**config.mk**
```make
export PLATFORM = ihp-sg13g2
export DESIGN_NAME = frame_commit_ctrl
export DESIGN_NICKNAME = d
export VERILOG_FILES = /design/src/rtl/console_pkg.sv /design/src/rtl/shadow_stage.sv /design/src/rtl/frame_commit_ctrl.sv
export SDC_FILE = /design/constraint.sdc
export NUM_CORES = 1
export LEC_CHECK = 0
export BUFFER_PORTS_ARGS = -buffer_cell sg13g2_buf_2
export CAP_MARGIN = 10
export CORE_ASPECT_RATIO = 1.75
export CORE_MARGIN = 18
export CORE_UTILIZATION = 54
export DETAILED_ROUTE_END_ITERATION = 6
export PLACE_DENSITY = 0.91
export SLEW_MARGIN = 20
export SYNTH_ARGS = -nofsm -noshare
export SYNTH_HDL_FRONTEND = slang
export SYNTH_SLANG_ARGS = --single-unit
```
**constraint.sdc**
```tcl
create_clock -name clock -period 1.34 [get_ports clock]
set_input_delay 0.201 -clock clock [delete_from_list [all_inputs] [get_ports clock]]
set_output_delay 0.201 -clock clock [all_outputs]
set_load 0.01 [all_outputs]
```
**src/rtl/console_pkg.sv**
```systemverilog
// Constants and types shared by the ppu, the game statemachine and the
// frame commit controller.
package console_pkg;

  localparam int OFFSET_W = 12;
  localparam int STATIC_W = 132;

  typedef enum logic [1:0] {
    IDLE   = 2'd0,
    DELAY  = 2'd1,
    COMMIT = 2'd2,
    TICK   = 2'd3
  } fsm_state_t;

endpackage

```
**src/rtl/shadow_stage.sv**
```systemverilog
// Single-entry shadow buffer between the statemachine and the commit FSM:
// accepts one update when empty, acknowledges it, and empties on commit.
module shadow_stage #(
  parameter int OFFSET_W = console_pkg::OFFSET_W,
  parameter int STATIC_W = console_pkg::STATIC_W
) (
  input  logic                clock,
  input  logic                reset,
  input  logic                req,
  input  logic [OFFSET_W-1:0] in_offset_x,
  input  logic [OFFSET_W-1:0] in_offset_y,
  input  logic [STATIC_W-1:0] in_statics,
  input  logic                clear,
  output logic                pend,
  output logic                ack,
  output logic [OFFSET_W-1:0] shadow_x,
  output logic [OFFSET_W-1:0] shadow_y,
  output logic [STATIC_W-1:0] shadow_statics
);

  // Clear only fires while pend is set, so it can never race a new latch.
  always_ff @(posedge clock) begin
    if (reset) begin
      pend           <= 1'b0;
      ack            <= 1'b0;
      shadow_x       <= '0;
      shadow_y       <= '0;
      shadow_statics <= '0;
    end else begin
      ack <= 1'b0;
      if (clear) begin
        pend <= 1'b0;
      end else if (req && !pend) begin
        pend           <= 1'b1;
        ack            <= 1'b1;
        shadow_x       <= in_offset_x;
        shadow_y       <= in_offset_y;
        shadow_statics <= in_statics;
      end
    end
  end

endmodule

```
**src/rtl/frame_commit_ctrl.sv**
```systemverilog
// Commits staged scroll offsets and static attributes to the ppu only at
// frame boundaries, and paces the statemachine with one tick per frame.
module frame_commit_ctrl #(
  parameter int OFFSET_W     = console_pkg::OFFSET_W,
  parameter int STATIC_W     = console_pkg::STATIC_W,
  parameter int FCNT_W       = 16,
  parameter int COMMIT_DELAY = 4
) (
  input  logic                clock,
  input  logic                reset,
  input  logic                vsync,
  input  logic                sm_req,
  input  logic [OFFSET_W-1:0] sm_offset_x,
  input  logic [OFFSET_W-1:0] sm_offset_y,
  input  logic [STATIC_W-1:0] sm_statics,
  output logic                sm_ack,
  output logic [OFFSET_W-1:0] offset_x,
  output logic [OFFSET_W-1:0] offset_y,
  output logic [STATIC_W-1:0] statics,
  output logic                update,
  output logic                frame_tick,
  output logic [FCNT_W-1:0]   frame_count,
  output logic [FCNT_W-1:0]   missed_count,
  output logic                overrun
);
  import console_pkg::*;

  localparam int CNT_W = (COMMIT_DELAY > 1) ? $clog2(COMMIT_DELAY) : 1;
  localparam logic [CNT_W-1:0] CNT_LAST =
    CNT_W'((COMMIT_DELAY > 0) ? COMMIT_DELAY - 1 : 0);

  fsm_state_t          state;
  fsm_state_t          state_next;
  logic                vsync_d;
  logic                frame_edge;
  logic                pend;
  logic                pend_at_edge;
  logic                commit_pend;
  logic                clear;
  logic [CNT_W-1:0]    cnt;
  logic [OFFSET_W-1:0] shadow_x;
  logic [OFFSET_W-1:0] shadow_y;
  logic [STATIC_W-1:0] shadow_statics;

  shadow_stage #(
    .OFFSET_W (OFFSET_W),
    .STATIC_W (STATIC_W)
  ) u_shadow (
    .clock          (clock),
    .reset          (reset),
    .req            (sm_req),
    .in_offset_x    (sm_offset_x),
    .in_offset_y    (sm_offset_y),
    .in_statics     (sm_statics),
    .clear          (clear),
    .pend           (pend),
    .ack            (sm_ack),
    .shadow_x       (shadow_x),
    .shadow_y       (shadow_y),
    .shadow_statics (shadow_statics)
  );

  assign frame_edge  = vsync_d & ~vsync;
  // With zero delay the commit is decided in the edge cycle, before pend_at_edge loads.
  assign commit_pend = (state == IDLE) ? pend : pend_at_edge;
  assign clear       = (state == COMMIT) && pend_at_edge;

  always_comb begin
    state_next = state;
    case (state)
      IDLE: begin
        if (frame_edge) begin
          state_next = (COMMIT_DELAY == 0) ? COMMIT : DELAY;
        end else begin
          state_next = IDLE;
        end
      end
      DELAY: begin
        if (cnt == CNT_LAST) begin
          state_next = COMMIT;
        end else begin
          state_next = DELAY;
        end
      end
      COMMIT:  state_next = TICK;
      TICK:    state_next = IDLE;
      default: state_next = IDLE;
    endcase
  end

  always_ff @(posedge clock) begin
    if (reset) begin
      state        <= IDLE;
      vsync_d      <= 1'b1;
      pend_at_edge <= 1'b0;
      cnt          <= '0;
    end else begin
      state   <= state_next;
      vsync_d <= vsync;
      if ((state == IDLE) && frame_edge) begin
        pend_at_edge <= pend;
      end
      cnt <= (state == DELAY) ? cnt + CNT_W'(1) : '0;
    end
  end

  // Outputs load on entry to COMMIT/TICK so the pulses are visible during those states.
  always_ff @(posedge clock) begin
    if (reset) begin
      offset_x     <= '0;
      offset_y     <= '0;
      statics      <= '0;
      update       <= 1'b0;
      overrun      <= 1'b0;
      frame_tick   <= 1'b0;
      frame_count  <= '0;
      missed_count <= '0;
    end else begin
      update     <= 1'b0;
      overrun    <= 1'b0;
      frame_tick <= 1'b0;
      if (state_next == COMMIT) begin
        if (commit_pend) begin
          update   <= 1'b1;
          offset_x <= shadow_x;
          offset_y <= shadow_y;
          statics  <= shadow_statics;
        end else begin
          overrun <= 1'b1;
          if (missed_count != {FCNT_W{1'b1}}) begin
            missed_count <= missed_count + FCNT_W'(1);
          end
        end
      end
      if (state_next == TICK) begin
        frame_tick  <= 1'b1;
        frame_count <= frame_count + FCNT_W'(1);
      end
    end
  end

endmodule

```
; ---- Yosys cells after proc, flatten, opt, wreduce, memory -nomap -nowiden
; Index checks and enable logic that the tools add are counted.
[word_totals]
regBits = 355
latchBits = 0
ram_bits = 0
rom_bits = 0
in_bits = 160
elab_cells = 52
mem_count = 0
[op_classes]
addsub = 3
n_mul = 0
n_div = 0
magnitude_cmp = 0
eq_ne = 7
shifts = 0
mux = 8
n_bitwise = 6
n_reduce_logical = 11
[ops]
columns = op, n
row1 = $add 16x1->16 const B, 2
row2 = $ne 16x16->1 const B, 1
row3 = $eq 2x2->1 const B, 5
row4 = $pmux 2 s4, 1
row5 = $mux 1, 6
row6 = $reduce_or 2->1, 3
row7 = $not 1->1, 5
row8 = $reduce_and 2->1, 2
row9 = $logic_and 1x1->1, 3
row10 = $reduce_and 3->1, 1
row11 = $add 2x1->2 const B, 1
row12 = $eq 2x1->1 const B, 1
row13 = $logic_not 2->1, 1
row14 = $mux 2, 1
row15 = $and 1x1->1, 1
row16 = $logic_not 1->1, 1

; ---- Logic depth before layout (Yosys ltp)
; Gate-level depths: netlist of run 1.
[logic_depth]
ltp_word = 7
depth_mapped = 8
ltp_nobuf = 4

; ---- By module
; From an unflattened synthesis of run 1, not the netlist that was laid out.
[hier_totals]
cells_unflattened = 1601
hier_area_um2 = 30320.4
[by_module_without_submodules]
columns = mod, instances, cells_each, area_each_um2
row1 = frame_commit_ctrl, 1, 917, 15854.2
row2 = shadow_stage, 1, 684, 14466.2

; ---- Least setup slack after synthesis of run 1
; OpenSTA, ideal clock, no wires.
[synth_path]
kind = register -> register
start = reg missed_count[1]
end = reg missed_count[8]
t_arrival_ps = 1011
required_time_ps = 1218
setup_slack_ps = 207
path_stages_with_launch = 7
path_buffers = 2
period_less_slack_ps = 1133
path_cell_list = dfrbpq_1 -> nand4_1 -> buf_2 -> or4_1 -> buf_1 -> nor3_1 -> mux2_1
[synth_via]
elab_chain_len = 2
[synth_lines]
columns = element, line
row1 = start: declaration, frame_commit_ctrl.sv:23  ; output logic [FCNT_W-1:0] missed_count,
row2 = start signal: assignment, frame_commit_ctrl.sv:131  ; missed_count <= missed_count + FCNT_W'(1);
row3 = "parallel branches: the longest is 2 deep, another holds $add 16x1->16", -
; Several ways; the timed one is not identified.
; A chain may end at the register's enable or synchronous reset.

; ---- Final worst setup path of run 1
[layout_path]
start = reg cnt[0]
end = reg statics[112]
[layout_via]
elab_chain_len = 5
[layout_lines]
columns = element, line
row1 = start: declaration, frame_commit_ctrl.sv:40  ; logic [CNT_W-1:0] cnt;
row2 = start signal: assignment, frame_commit_ctrl.sv:103  ; cnt <= (state == DELAY) ? cnt + CNT_W'(1) : '0;
row3 = $eq 2x2->1, frame_commit_ctrl.sv:79  ; if (cnt == CNT_LAST) begin
row4 = $mux 2, frame_commit_ctrl.sv:79
row5 = $pmux 2 s4, frame_commit_ctrl.sv:70  ; case (state)
row6 = $eq 2x2->1, frame_commit_ctrl.sv:122  ; if (state_next == COMMIT) begin
row7 = $reduce_and 2->1 (no line), -
row8 = end signal: assignment, frame_commit_ctrl.sv:127  ; statics <= shadow_statics;
row9 = end: declaration, frame_commit_ctrl.sv:19  ; output logic [STATIC_W-1:0] statics,
; No other way between the ends.

==> metrics.yaml, run 1 <==
routing:
  via_per_inst: 5.66
  first_iter_violations: 950
  drt-total-wl_um: 66300
  dr.pass1.iters: 5
  antenna_left: 0
  routedWlPerCell_um: 27.1
  num_vias: 13800
  drcViolationCount: 0
clock_tree:
  clock_sinks: 355
  h-tree-depth: 3
  clock_latency_ps: 280
  cts_buffer_depth: 3
  clockRootBuffer: "buf_16"
  cts_tree: "done"
  numCtsBuffers: 54
  cts_hold_buffers: 0
  cts.clk_slew.worst_paths_ps: 30
timing:
  drv_slew: 0
  drv_fanout: 0
  fmaxAchievable_mhz: 782
  fin_skew_ps: 3.86
  setup_violations: 0
  hold_violations: 0
  rsz0062_at_grt: "no"
  fin_crit_ps: 1280
  finalCritPeriodShare: 0.954
  worst_pin_slew_ps: 265
  slew-limit-headroom: 0.894
setup_path:
  ff2ff_path_depth: 7
  worst-path-stages: 7
  crit_slowest_cell: "dfrbpq_1"
  cpLargestDelayFamily: "simple AND/OR/NAND/NOR gates"
  cp_slowest_stage_delay_ps: 220
  start_kind: "register"
  setup.worst_path.class: "reg2reg"
  cp.required_ps: 1450
  regToRegEndpoint: "statics[112]$_SDFFE_PP0P_"
  reg2reg_from: "cnt[0]$_SDFF_PP0_"
  cp_num_buf_inv: 3
  cp_cell_sequence: "nand3_1 -> nor2_2 -> buf_8 -> buf_8 -> buf_1 -> nand2_1 -> a21oi_1"
  rrSetupSlack_ps: 60
  critPathArrivalTime_ps: 1390
  cp_common_cell: "buf_8"
  critPathMaxFanout: 8
  crit_path_end_kind: "register"
logic_synthesis:
  yosysTopAreaCellShare: 0.634
  syn_area_per_cell_um2: 17.3
  yosys_warnings: 1
  synthDistinctLibCells: 33
  synthTopCellsByArea: "dfrbpq_1 (63%), nand2_1 (17%), a21oi_1 (11%)"
  synth_cells: 1589
  synth_seq_cells: 355
  yosys.area.top_type: "dfrbpq_1"
  synth_ff_type: "dfrbpq_1"
  syn-cell-area_mm2: 0.0274
  yosysMostFrequentCell: "nand2_1"
  yosysSeqAreaShare: 0.634
  synth_common_cells: "nand2_1 (634), dfrbpq_1 (355), a21oi_1 (327)"
final_layout:
  final_area_mm2: 0.0369
  drive_gt1_frac: 0.195
  layout.cells.non_filler: 2445
  nets: 2603
  multi_input_area_mm2: 0.00899
  diodes: 0
  fillCellCount: 2003
  final_util: 0.736
  seqCellArea_mm2: 0.0174
  synthToLayoutAreaGrowth_pct: 34.5
hold_path:
  worstHoldEndpoint: "u_shadow.shadow_statics[73]$_SDFFE_PP0P_"
  holdCritStartpoint: "sm_statics[73]"
  hold_class: "in2reg"
  whs_path_depth: 3
grt:
  grt_max_degree: 9
  grt_overflow_total: 0
  grt_usage: 0.124
  antenna_found_initial: 0
  grt_pass1_vias: 13300
  grt_first_pass_wirelength_um: 98200
floorplanning:
  die_x_um: 206
  fp.dieArea_mm2: 0.0690
  rows: 78
  core_area_mm2: 0.0501
  tap-cell-count: 0
  start_util: 0.548
  die_h_um: 334
  io_pins: 352
placement:
  placed_area_mm2: 0.0342
  globalplace.congestion: 0.560
  place_inst: 2381
  hpwlAfterDp_um: 50200
  io_buffers: 351
run_status:
  run_status: "finished, final reports clean"
flow_run:
  max_cap_viol_count: 0
power:
  power.total_mw: 25.1
  power-per-cell-area_mw_per_mm2: 681
  leakagePower_nw: 1110
  ir_worst_vdd_mv: 11.2
stage by stage:
stage / hold WS (ps) / worst slack (ps) / TNS, ps
global route: 47.6 / 4.58 / 0
floorplan: 273 / 207 / 0
finish: 95.5 / 61.9 / 0
global placement: 274 / 37.1 / 0
detailed placement: 284 / -87.7 / -543
CTS: 56.8 / 12.8 / 0
how the worst max path moves through the flow:
stage	start	end	slack [ps]
floorplan	missed_count[1]$_SDFFE_PP0P_	missed_count[8]$_SDFFE_PP0P_	210
global placement	state[0]$_SDFF_PP0_	statics[48]$_SDFFE_PP0P_	40
detailed placement	state[1]$_SDFF_PP0_	u_shadow.shadow_statics[113]$_SDFFE_PP0P_	-90
CTS	pend_at_edge$_SDFFE_PP0P_	statics[76]$_SDFFE_PP0P_	10
global route	state[1]$_SDFF_PP0_	u_shadow.shadow_statics[116]$_SDFFE_PP0P_	5
finish	cnt[0]$_SDFF_PP0_	statics[112]$_SDFFE_PP0P_	60
kinds of logic (layout without fill, tap and decap cells):
| family | after synthesis | after routing | share of synthesized area |
|---|---|---|---|
| AND/OR/NAND/NOR | 738 | 738 | 0.204 |
| XOR/XNOR | 9 | 9 | 0.00476 |
| flip-flops | 355 | 355 | 0.634 |
| buffers and inverters | 137 | 639 | 0.0389 |
| multiplexers | 5 | 5 | 0.00331 |
| other | 1 | 355 | 0.000264 |
| AO/OA/AOI/OAI | 344 | 344 | 0.115 |
area by class of cell:
type                    count  share of cell area
flip-flops and latches    355               0.471
multi-input cells        1096               0.244
clock buffers              58              0.0713
tie cells                 355              0.0698
inverters                  16             0.00236
repair buffers            565               0.141
layout by cell type, fill, tap and decap left out, drive strengths merged:
cell type    n
a21o         2
a21oi      327
a221oi       3
a22oi        1
and2         5
and3         1
and4         2
buf        623
dfrbpq     355
inv         16
mux2         5
nand2      634
nand2b       4
nand3       13
nand3b       2
nand4        8
nor2        26
nor2b        9
nor3        17
nor4         4
o21ai       11
or2          3
or3          6
or4          4
tiehi      355
xnor2        4
xor2         5
per-layer routing:
layer	global-route usage	up-vias	wire (um)
Metal1	-	6839	-
Metal2	0.349	6393	36900
Metal3	0.160	597	25100
Metal4	0.00860	4	4300
Metal5	0	-	34
sequential cells by signal, summed over array words and instances, names as in the netlist, 2 cells and up:
| register | flops |
|---|---|
| cnt | 2 |
| statics | 132 |
| state | 2 |
| frame_count | 16 |
| u_shadow.shadow_statics | 132 |
| missed_count | 16 |
| u_shadow.shadow_x | 12 |
| offset_y | 12 |
| offset_x | 12 |
| u_shadow.shadow_y | 12 |
where the power goes:
group	switching (mW)	total (mW)	internal, mW
logic	0.578	0.933	0.355
clock network	3.11	9.40	6.29
registers	0.0934	14.8	14.7
what timing repair did:
action / 4_1_cts / 5_1_grt
setup buffers: 2 / 4
gates resized for setup: 3 / 13
pin swaps: 0 / 3
endpoints found under the hold margin: 0 / 0
setup endpoints to repair: 22 / 78
cloned: 0 / 0
worst reg2reg max path, delay by kind of cell (launching register included):
family	cells	stage delay (ps)
buffers and inverters	3	370
AOI/OAI and AO/OA	1	150
DFF	1	220
and+or+nand+nor	3	370
Note: power is estimated with default switching activity, not from simulation.
==> inputs of run 2 (changes only) <==
Settings changed: ABC_AREA set to 1.
==> metrics.yaml, run 2 <==
floorplanning:
  core_area_mm2: 0.0500  # was 0.0501 mm2
  die_x_um: 206  # about the same
  start_util: 0.546  # was 0.548
  die_h_um: 333  # was 334 um
  rows: 78  # unchanged
  io_pins: 352  # unchanged
  tap-cell-count: 0  # unchanged
  fp.dieArea_mm2: 0.0686  # was 0.0690 mm2
setup_path:
  critPathArrivalTime_ps: 1830  # was 1390 ps
  crit_path_end_kind: "register"  # unchanged
  critPathMaxFanout: 5  # was 8
  cp_num_buf_inv: 3  # unchanged
  rrSetupSlack_ps: -330  # was 60 ps
  start_kind: "register"  # unchanged
  cp.required_ps: 1490  # was 1450 ps
  cp_common_cell: "nor3_2"  # was buf_8
  cp_slowest_stage_delay_ps: 200  # was 220 ps
  cp_cell_sequence: "nand2_2 -> nor3_2 -> nand4_1 -> nor3_2 -> nand4_1 -> nor3_2 -> nand3_1 -> buf_4 -> nand2_2 -> inv_8 -> buf_16 -> nor2_2 -> nor2_1"  # was nand3_1 -> nor2_2 -> buf_8 -> buf_8 -> buf_1 -> nand2_1 -> a21oi_1
  cpLargestDelayFamily: "simple AND/OR/NAND/NOR gates"  # unchanged
  crit_slowest_cell: "nand4_1"  # was dfrbpq_1
  setup.worst_path.class: "reg2reg"  # unchanged
timing:
  slew-limit-headroom: 0.911  # was 0.894
  worst_pin_slew_ps: 224  # was 265 ps
  hold_violations: 0  # unchanged
  drv_slew: 0  # unchanged
  fin_skew_ps: 8.74  # was 3.86 ps
  whs_ps: 76.0  # was 95.5 ps
  fin_ws_ps: -331  # was 61.9 ps
  finalCritPeriodShare: 1.25  # was 0.954
  fin_crit_ps: 1670  # was 1280 ps
  setup_violations: 155  # was 0
  drv_fanout: 0  # unchanged
  rsz0062_at_grt: "yes"  # was no
  fmaxAchievable_mhz: 599  # was 782 MHz
power:
  leakagePower_nw: 1030  # was 1110 nW
  ir_worst_vdd_mv: 24.1  # was 11.2 mV
  power-per-cell-area_mw_per_mm2: 638  # was 681 mW/mm2
  power.total_mw: 25.7  # was 25.1 mW
clock_tree:
  clockRootBuffer: "buf_16"  # unchanged
  numCtsBuffers: 54  # unchanged
  h-tree-depth: 3  # unchanged
  cts.clk_slew.worst_paths_ps: 20  # was 30 ps
  clock_latency_ps: 280  # about the same
  clock_sinks: 355  # unchanged
  cts_hold_buffers: 0  # unchanged
  cts_tree: "done"  # unchanged
  cts_buffer_depth: 3  # unchanged
routing:
  highest_layer: "Metal5"  # unchanged
  drcViolationCount: 0  # unchanged
  via_per_inst: 6.00  # was 5.66
  wl_metal4_um: 8920  # was 4300 um
  routed-wl-metal3_um: 28700  # was 25,100 um
  antenna_left: 0  # unchanged
  num_vias: 15200  # was 13,800
  first_iter_violations: 1412  # was 950
  drt-total-wl_um: 78800  # was 66,300 um
  dr.pass1.iters: 5  # unchanged
  routedWlPerCell_um: 31.1  # was 27.1 um
  drt-metal2-wl_um: 41100  # was 36,900 um
logic_synthesis:
  yosys_warnings: 1  # unchanged
  yosys.area.top_type: "dfrbpq_1"  # unchanged
  synth_compound_area_frac: 0.213  # was 0.115
  yosys.area_share.simple: 0.0432  # was 0.204
  synth_comb_area_leader: "compound AO/OA/AOI/OAI gates"  # was simple AND/OR/NAND/NOR gates
  synthDistinctLibCells: 24  # was 33
  syn_area_per_cell_um2: 17.0  # was 17.3 um2
  syn-cell-area_mm2: 0.0273  # was 0.0274 mm2
  yosysMostFrequentCell: "dfrbpq_1"  # was nand2_1
  synth_seq_cells: 355  # unchanged
  yosysTopAreaCellShare: 0.638  # was 0.634
  synth_xor_xnor_area_share: 0.00585  # was 0.00476
  synth_cells: 1600  # was 1,589
  synth_common_cells: "dfrbpq_1 (355), inv_1 (339), a21oi_1 (320), o21ai_1 (320), buf_1 (109)"  # was nand2_1 (634), dfrbpq_1 (355), a21oi_1 (327)
  yosysSeqAreaShare: 0.638  # was 0.634
  synth_ff_type: "dfrbpq_1"  # unchanged
  synthMuxAreaShare: 0  # was 0.00331
  synthTopCellsByArea: "dfrbpq_1 (64%), a21oi_1 (11%), o21ai_1 (11%)"  # was dfrbpq_1 (63%), nand2_1 (17%), a21oi_1 (11%)
placement:
  place_inst: 2422  # was 2,381
  globalplace.congestion: 0.566  # was 0.560
  io_buffers: 351  # unchanged
  hpwlAfterDp_um: 49600  # was 50,200 um
run_status:
  violations: "negative setup slack"
  run_status: "finished with violations"  # was finished, final reports clean
final_layout:
  diodes: 0  # unchanged
  synthToLayoutAreaGrowth_pct: 47.8  # was 34.5%
  final_common_cell: "buf_2"  # was nand2_1
  top_regs: "statics: 132 flops, u_shadow.shadow_statics: 132 flops"  # unchanged
  layout.cells.non_filler: 2536  # was 2,445
  nets: 2694  # was 2,603
  seqCellArea_mm2: 0.0174  # about the same
  most-common-layout-cells: "buf_2 (391), tiehi (355), dfrbpq_1 (349), inv_1 (332), o21ai_1 (320)"  # was nand2_1 (634), buf_2 (380), tiehi (355), dfrbpq_1 (354), a21oi_1 (326)
  fillCellCount: 1528  # was 2,003
  multi_input_area_mm2: 0.00745  # was 0.00899 mm2
  drive_gt1_frac: 0.263  # was 0.195
grt:
  grt_first_pass_wirelength_um: 101000  # was 98,200 um
  grt_overflow_total: 0  # unchanged
  grt_usage: 0.128  # was 0.124
  grt_pass1_vias: 13600  # was 13,300
  antenna_found_initial: 0  # unchanged
  grt_max_degree: 9  # unchanged
hold_path:
  hold_class: "in2reg"  # unchanged
flow_run:
  max_cap_viol_count: 0  # unchanged
## run 2: changes by cell type in the layout (fill, tap and decap cells not counted), moves of 7 or more
cell | before | now
a21oi_2 | 1 | 27
nor2_2 | 1 | 21
inv_1 | 16 | 332
o21ai_1 | 11 | 320
buf_4 | 9 | 21
nor3_2 | 1 | 11
buf_16 | 58 | 110
buf_1 | 154 | 118
xnor2_1 | 4 | 11
a21oi_1 | 326 | 293
nand2_1 | 634 | 20
buf_2 | 380 | 391
buf_8 | 22 | 55
nand2_2 | 0 | 14
## run 2: kinds of logic (layout without fill, tap and decap cells)
group | after synthesis | in the layout
AO/OA/AOI/OAI | 640 | 640
XOR/XNOR | 11 | 11
buffers and inverters | 454 | 1036
flip-flops | 355 | 355
other | 1 | 355
AND/OR/NAND/NOR | 139 | 139
## run 2: area by class of cell
cell class,instances,area share
tie cells,355,0.0639
inverters,341,0.0472
clock buffers,58,0.0652
flip-flops and latches,355,0.432
repair buffers,637,0.207
multi-input cells,790,0.185
## run 2: path summary, 6_finish.rpt
check                               start                      endpoint  depth (start not counted)
min reg2reg      statics[42]$_SDFFE_PP0P_      statics[42]$_SDFFE_PP0P_                          2
max          missed_count[1]$_SDFFE_PP0P_  missed_count[3]$_SDFFE_PP0P_                         13
min                                 reset       u_shadow.ack$_SDFF_PP0_                          2
max reg2reg  missed_count[1]$_SDFFE_PP0P_  missed_count[3]$_SDFFE_PP0P_                         13
## run 2: per-stage QoR
stage,utilization,TNS [ps],setup slack (ps),area (um2)
floorplan,-,-4270,-289,29900
global placement,0.686,-814,-95.2,34300
detailed placement,0.686,-3780,-209,34300
CTS,0.753,-3540,-193,37600
global route,0.807,-36280,-394,40300
finish,0.807,-11180,-331,40300
## run 2: metal layers
| metal | up-vias | track usage |
|---|---|---|
| Metal1 | 7006 | - |
| Metal3 | 1062 | 0.168 |
| Metal5 | - | 0 |
| Metal2 | 7135 | 0.349 |
| Metal4 | 14 | 0.0147 |
## run 2: worst register-to-register path, stage delays in order, from the launching register on
cell and delay, ps:
dfrbpq_2 190, nand2_2 70, nor3_2 90, nand4_1 200, nor3_2 140, nand4_1 160
nor3_2 140, nand3_1 130, buf_4 110, nand2_2 100, inv_8 60, buf_16 80
nor2_2 50, nor2_1 50
## run 2: where the power goes
| group | internal [mW] | switching, mW |
|---|---|---|
| Clock | 6.29 | 3.24 |
| Sequential | 14.8 | 0.151 |
| Combinational | 0.470 | 0.772 |
| Total | 21.6 | 4.17 |
## run 2: timing repair
action                     CTS  global route
setup endpoints to repair  169           319
pin swaps                   16            83
setup buffers               30            43
gates cloned                 0             0
gates resized for setup     82           278
==> inputs of run 3 (changes only) <==
Settings changed: CORE_UTILIZATION 54 to 55, PLACE_DENSITY 0.91 to 0.93.
Clock period 1.34 ns to 2.2 ns, I/O delays scaled along.
==> metrics.yaml, run 3 (same netlist as run 2, synthesis figures left out) <==
timing:
  drv_fanout: 0  # unchanged
  fin_crit_ps: 2040  # was 1670 ps
  slew-limit-headroom: 0.880  # was 0.911
  finalCritPeriodShare: 0.928  # was 1.25
  drv_slew: 0  # unchanged
  fmaxAchievable_mhz: 490  # was 599 MHz
  fin_ws_ps: 159  # was -331 ps
  whs_ps: 205  # was 76.0 ps
  hold_violations: 0  # unchanged
  fin_skew_ps: 5.61  # was 8.74 ps
  worst_pin_slew_ps: 301  # was 224 ps
  setup_violations: 0  # was 155
floorplanning:
  die_h_um: 331  # was 333 um
  rows: 77  # was 78
  fp.dieArea_mm2: 0.0676  # was 0.0686 mm2
  tap-cell-count: 0  # unchanged
  start_util: 0.558  # was 0.546
  die_x_um: 204  # was 206 um
  io_pins: 352  # unchanged
  core_area_mm2: 0.0489  # was 0.0500 mm2
setup_path:
  cp_cell_sequence: "nand2_2 -> nor3_2 -> nand4_1 -> nor3_2 -> nand4_1 -> nor3_2 -> nand3_1 -> buf_2 -> buf_1 -> nand3_1 -> nand2_1 -> nor2_1"  # was nand2_2 -> nor3_2 -> nand4_1 -> nor3_2 -> nand4_1 -> nor3_2 -> nand3_1 -> buf_4 -> nand2_2 -> inv_8 -> buf_16 -> nor2_2 -> nor2_1
  ff2ff_path_depth: 12  # was 13
  cp_num_buf_inv: 2  # was 3
  critPathArrivalTime_ps: 2190  # was 1830 ps
  start_kind: "register"  # unchanged
  cp_slowest_stage_delay_ps: 230  # was 200 ps
  cp.required_ps: 2350  # was 1490 ps
  rrSetupSlack_ps: 160  # was -330 ps
  crit_slowest_cell: "dfrbpq_1"  # was nand4_1
  cp_common_cell: "nor3_2"  # unchanged
  setup.worst_path.class: "reg2reg"  # unchanged
  crit_path_end_kind: "register"  # unchanged
  cpLargestDelayFamily: "simple AND/OR/NAND/NOR gates"  # unchanged
  critPathMaxFanout: 7  # was 5
  worst-path-stages: 12  # was 13
run_status:
  run_status: "finished, final reports clean"  # was finished with violations
grt:
  grt_pass1_vias: 13500  # was 13,600
  grt_usage: 0.128  # about the same
  grt_max_degree: 9  # unchanged
  grt_overflow_total: 0  # unchanged
  grt_first_pass_wirelength_um: 98700  # was 101,000 um
  antenna_found_initial: 0  # unchanged
power:
  leakagePower_nw: 1090  # was 1030 nW
  power-per-cell-area_mw_per_mm2: 426  # was 638 mW/mm2
  ir_worst_vdd_mv: 8.38  # was 24.1 mV
routing:
  routed-wl-metal3_um: 25900  # was 28,700 um
  antenna_left: 0  # unchanged
  dr.pass1.iters: 4  # was 5
  num_vias: 13800  # was 15,200
  drt-total-wl_um: 65800  # was 78,800 um
  drcViolationCount: 0  # unchanged
  first_iter_violations: 996  # was 1,412
  routedWlPerCell_um: 26.9  # was 31.1 um
  drt-metal2-wl_um: 35100  # was 41,100 um
  via_per_inst: 5.66  # was 6.00
  wl_metal4_um: 4790  # was 8920 um
final_layout:
  nets: 2600  # was 2,694
  top_regs: "statics: 132 flops, u_shadow.shadow_statics: 132 flops"  # unchanged
  synthToLayoutAreaGrowth_pct: 32.9  # was 47.8%
  final_util: 0.741  # was 0.807
  diodes: 0  # unchanged
  drive_gt1_frac: 0.179  # was 0.263
  final_area_mm2: 0.0363  # was 0.0403 mm2
  fillCellCount: 1818  # was 1,528
  most-common-layout-cells: "buf_2 (365), dfrbpq_1 (355), tiehi (355), inv_1 (339)"  # was buf_2 (391), tiehi (355), dfrbpq_1 (349), inv_1 (332), o21ai_1 (320)
  final_common_cell: "buf_2"  # unchanged
clock_tree:
  clockRootBuffer: "buf_16"  # unchanged
  clock_latency_ps: 280  # about the same
  cts_tree: "done"  # unchanged
  numCtsBuffers: 54  # unchanged
  clock_sinks: 355  # unchanged
  h-tree-depth: 3  # unchanged
  cts.clk_slew.worst_paths_ps: 30  # was 20 ps
  cts_buffer_depth: 3  # unchanged
hold_path:
  whs_path_depth: 2  # unchanged
  hold_class: "in2reg"  # unchanged
placement:
  globalplace.congestion: 0.576  # was 0.566
  hpwlAfterDp_um: 48200  # was 49,600 um
  pre_cts_slack_ps: 93.3  # was -209 ps
  io_buffers: 351  # unchanged
  placed_area_mm2: 0.0336  # was 0.0343 mm2
flow_run:
  max_cap_viol_count: 0  # unchanged
## run 3: layout make-up
class	count	area, um2	share of cell area
sequential	355	17400	0.480
inverter	341	1870	0.0516
clock buffer	58	2630	0.0726
timing repair buffer	543	4640	0.128
tie	355	2580	0.0711
multi-input combinational	790	7150	0.197
## run 3: stage by stage
step | cells | power, mW | setup TNS, ps
after floorplan | 1954 | 9.47 | 0
after global placement | 2373 | 9.67 | 0
after detailed placement | 2375 | 9.71 | 0
after CTS | 2433 | 15.5 | 0
after global routing | 2442 | 15.8 | -6.65
final | 2442 | 15.5 | 0
## run 3: power by group
group | internal (mW) | switching [mW]
clock network | 3.83 | 1.92
logic | 0.203 | 0.414
registers | 9.01 | 0.0828
total | 13.0 | 2.41
## run 3: per-layer routing
metal / part of all wire / track usage / up-vias
Metal5: 0.00049 / 0 / -
Metal4: 0.073 / 0.0106 / 6
Metal3: 0.39 / 0.171 / 671
Metal2: 0.53 / 0.352 / 6350
Metal1: - / - / 6800
## run 3: repair_timing
item	4_1_cts	5_1_grt
gates resized for setup	0	1
setup buffers	0	9
hold buffers	0	0
hold endpoints to repair	0	0
endpoints found under the setup margin	0	10
## run 3: worst paths after layout
path,from,to
max,missed_count[0]$_SDFFE_PP0P_,missed_count[2]$_SDFFE_PP0P_
min,reset,frame_count[1]$_SDFFE_PP0P_
max reg2reg,missed_count[0]$_SDFFE_PP0P_,missed_count[2]$_SDFFE_PP0P_
min reg2reg,statics[40]$_SDFFE_PP0P_,statics[40]$_SDFFE_PP0P_
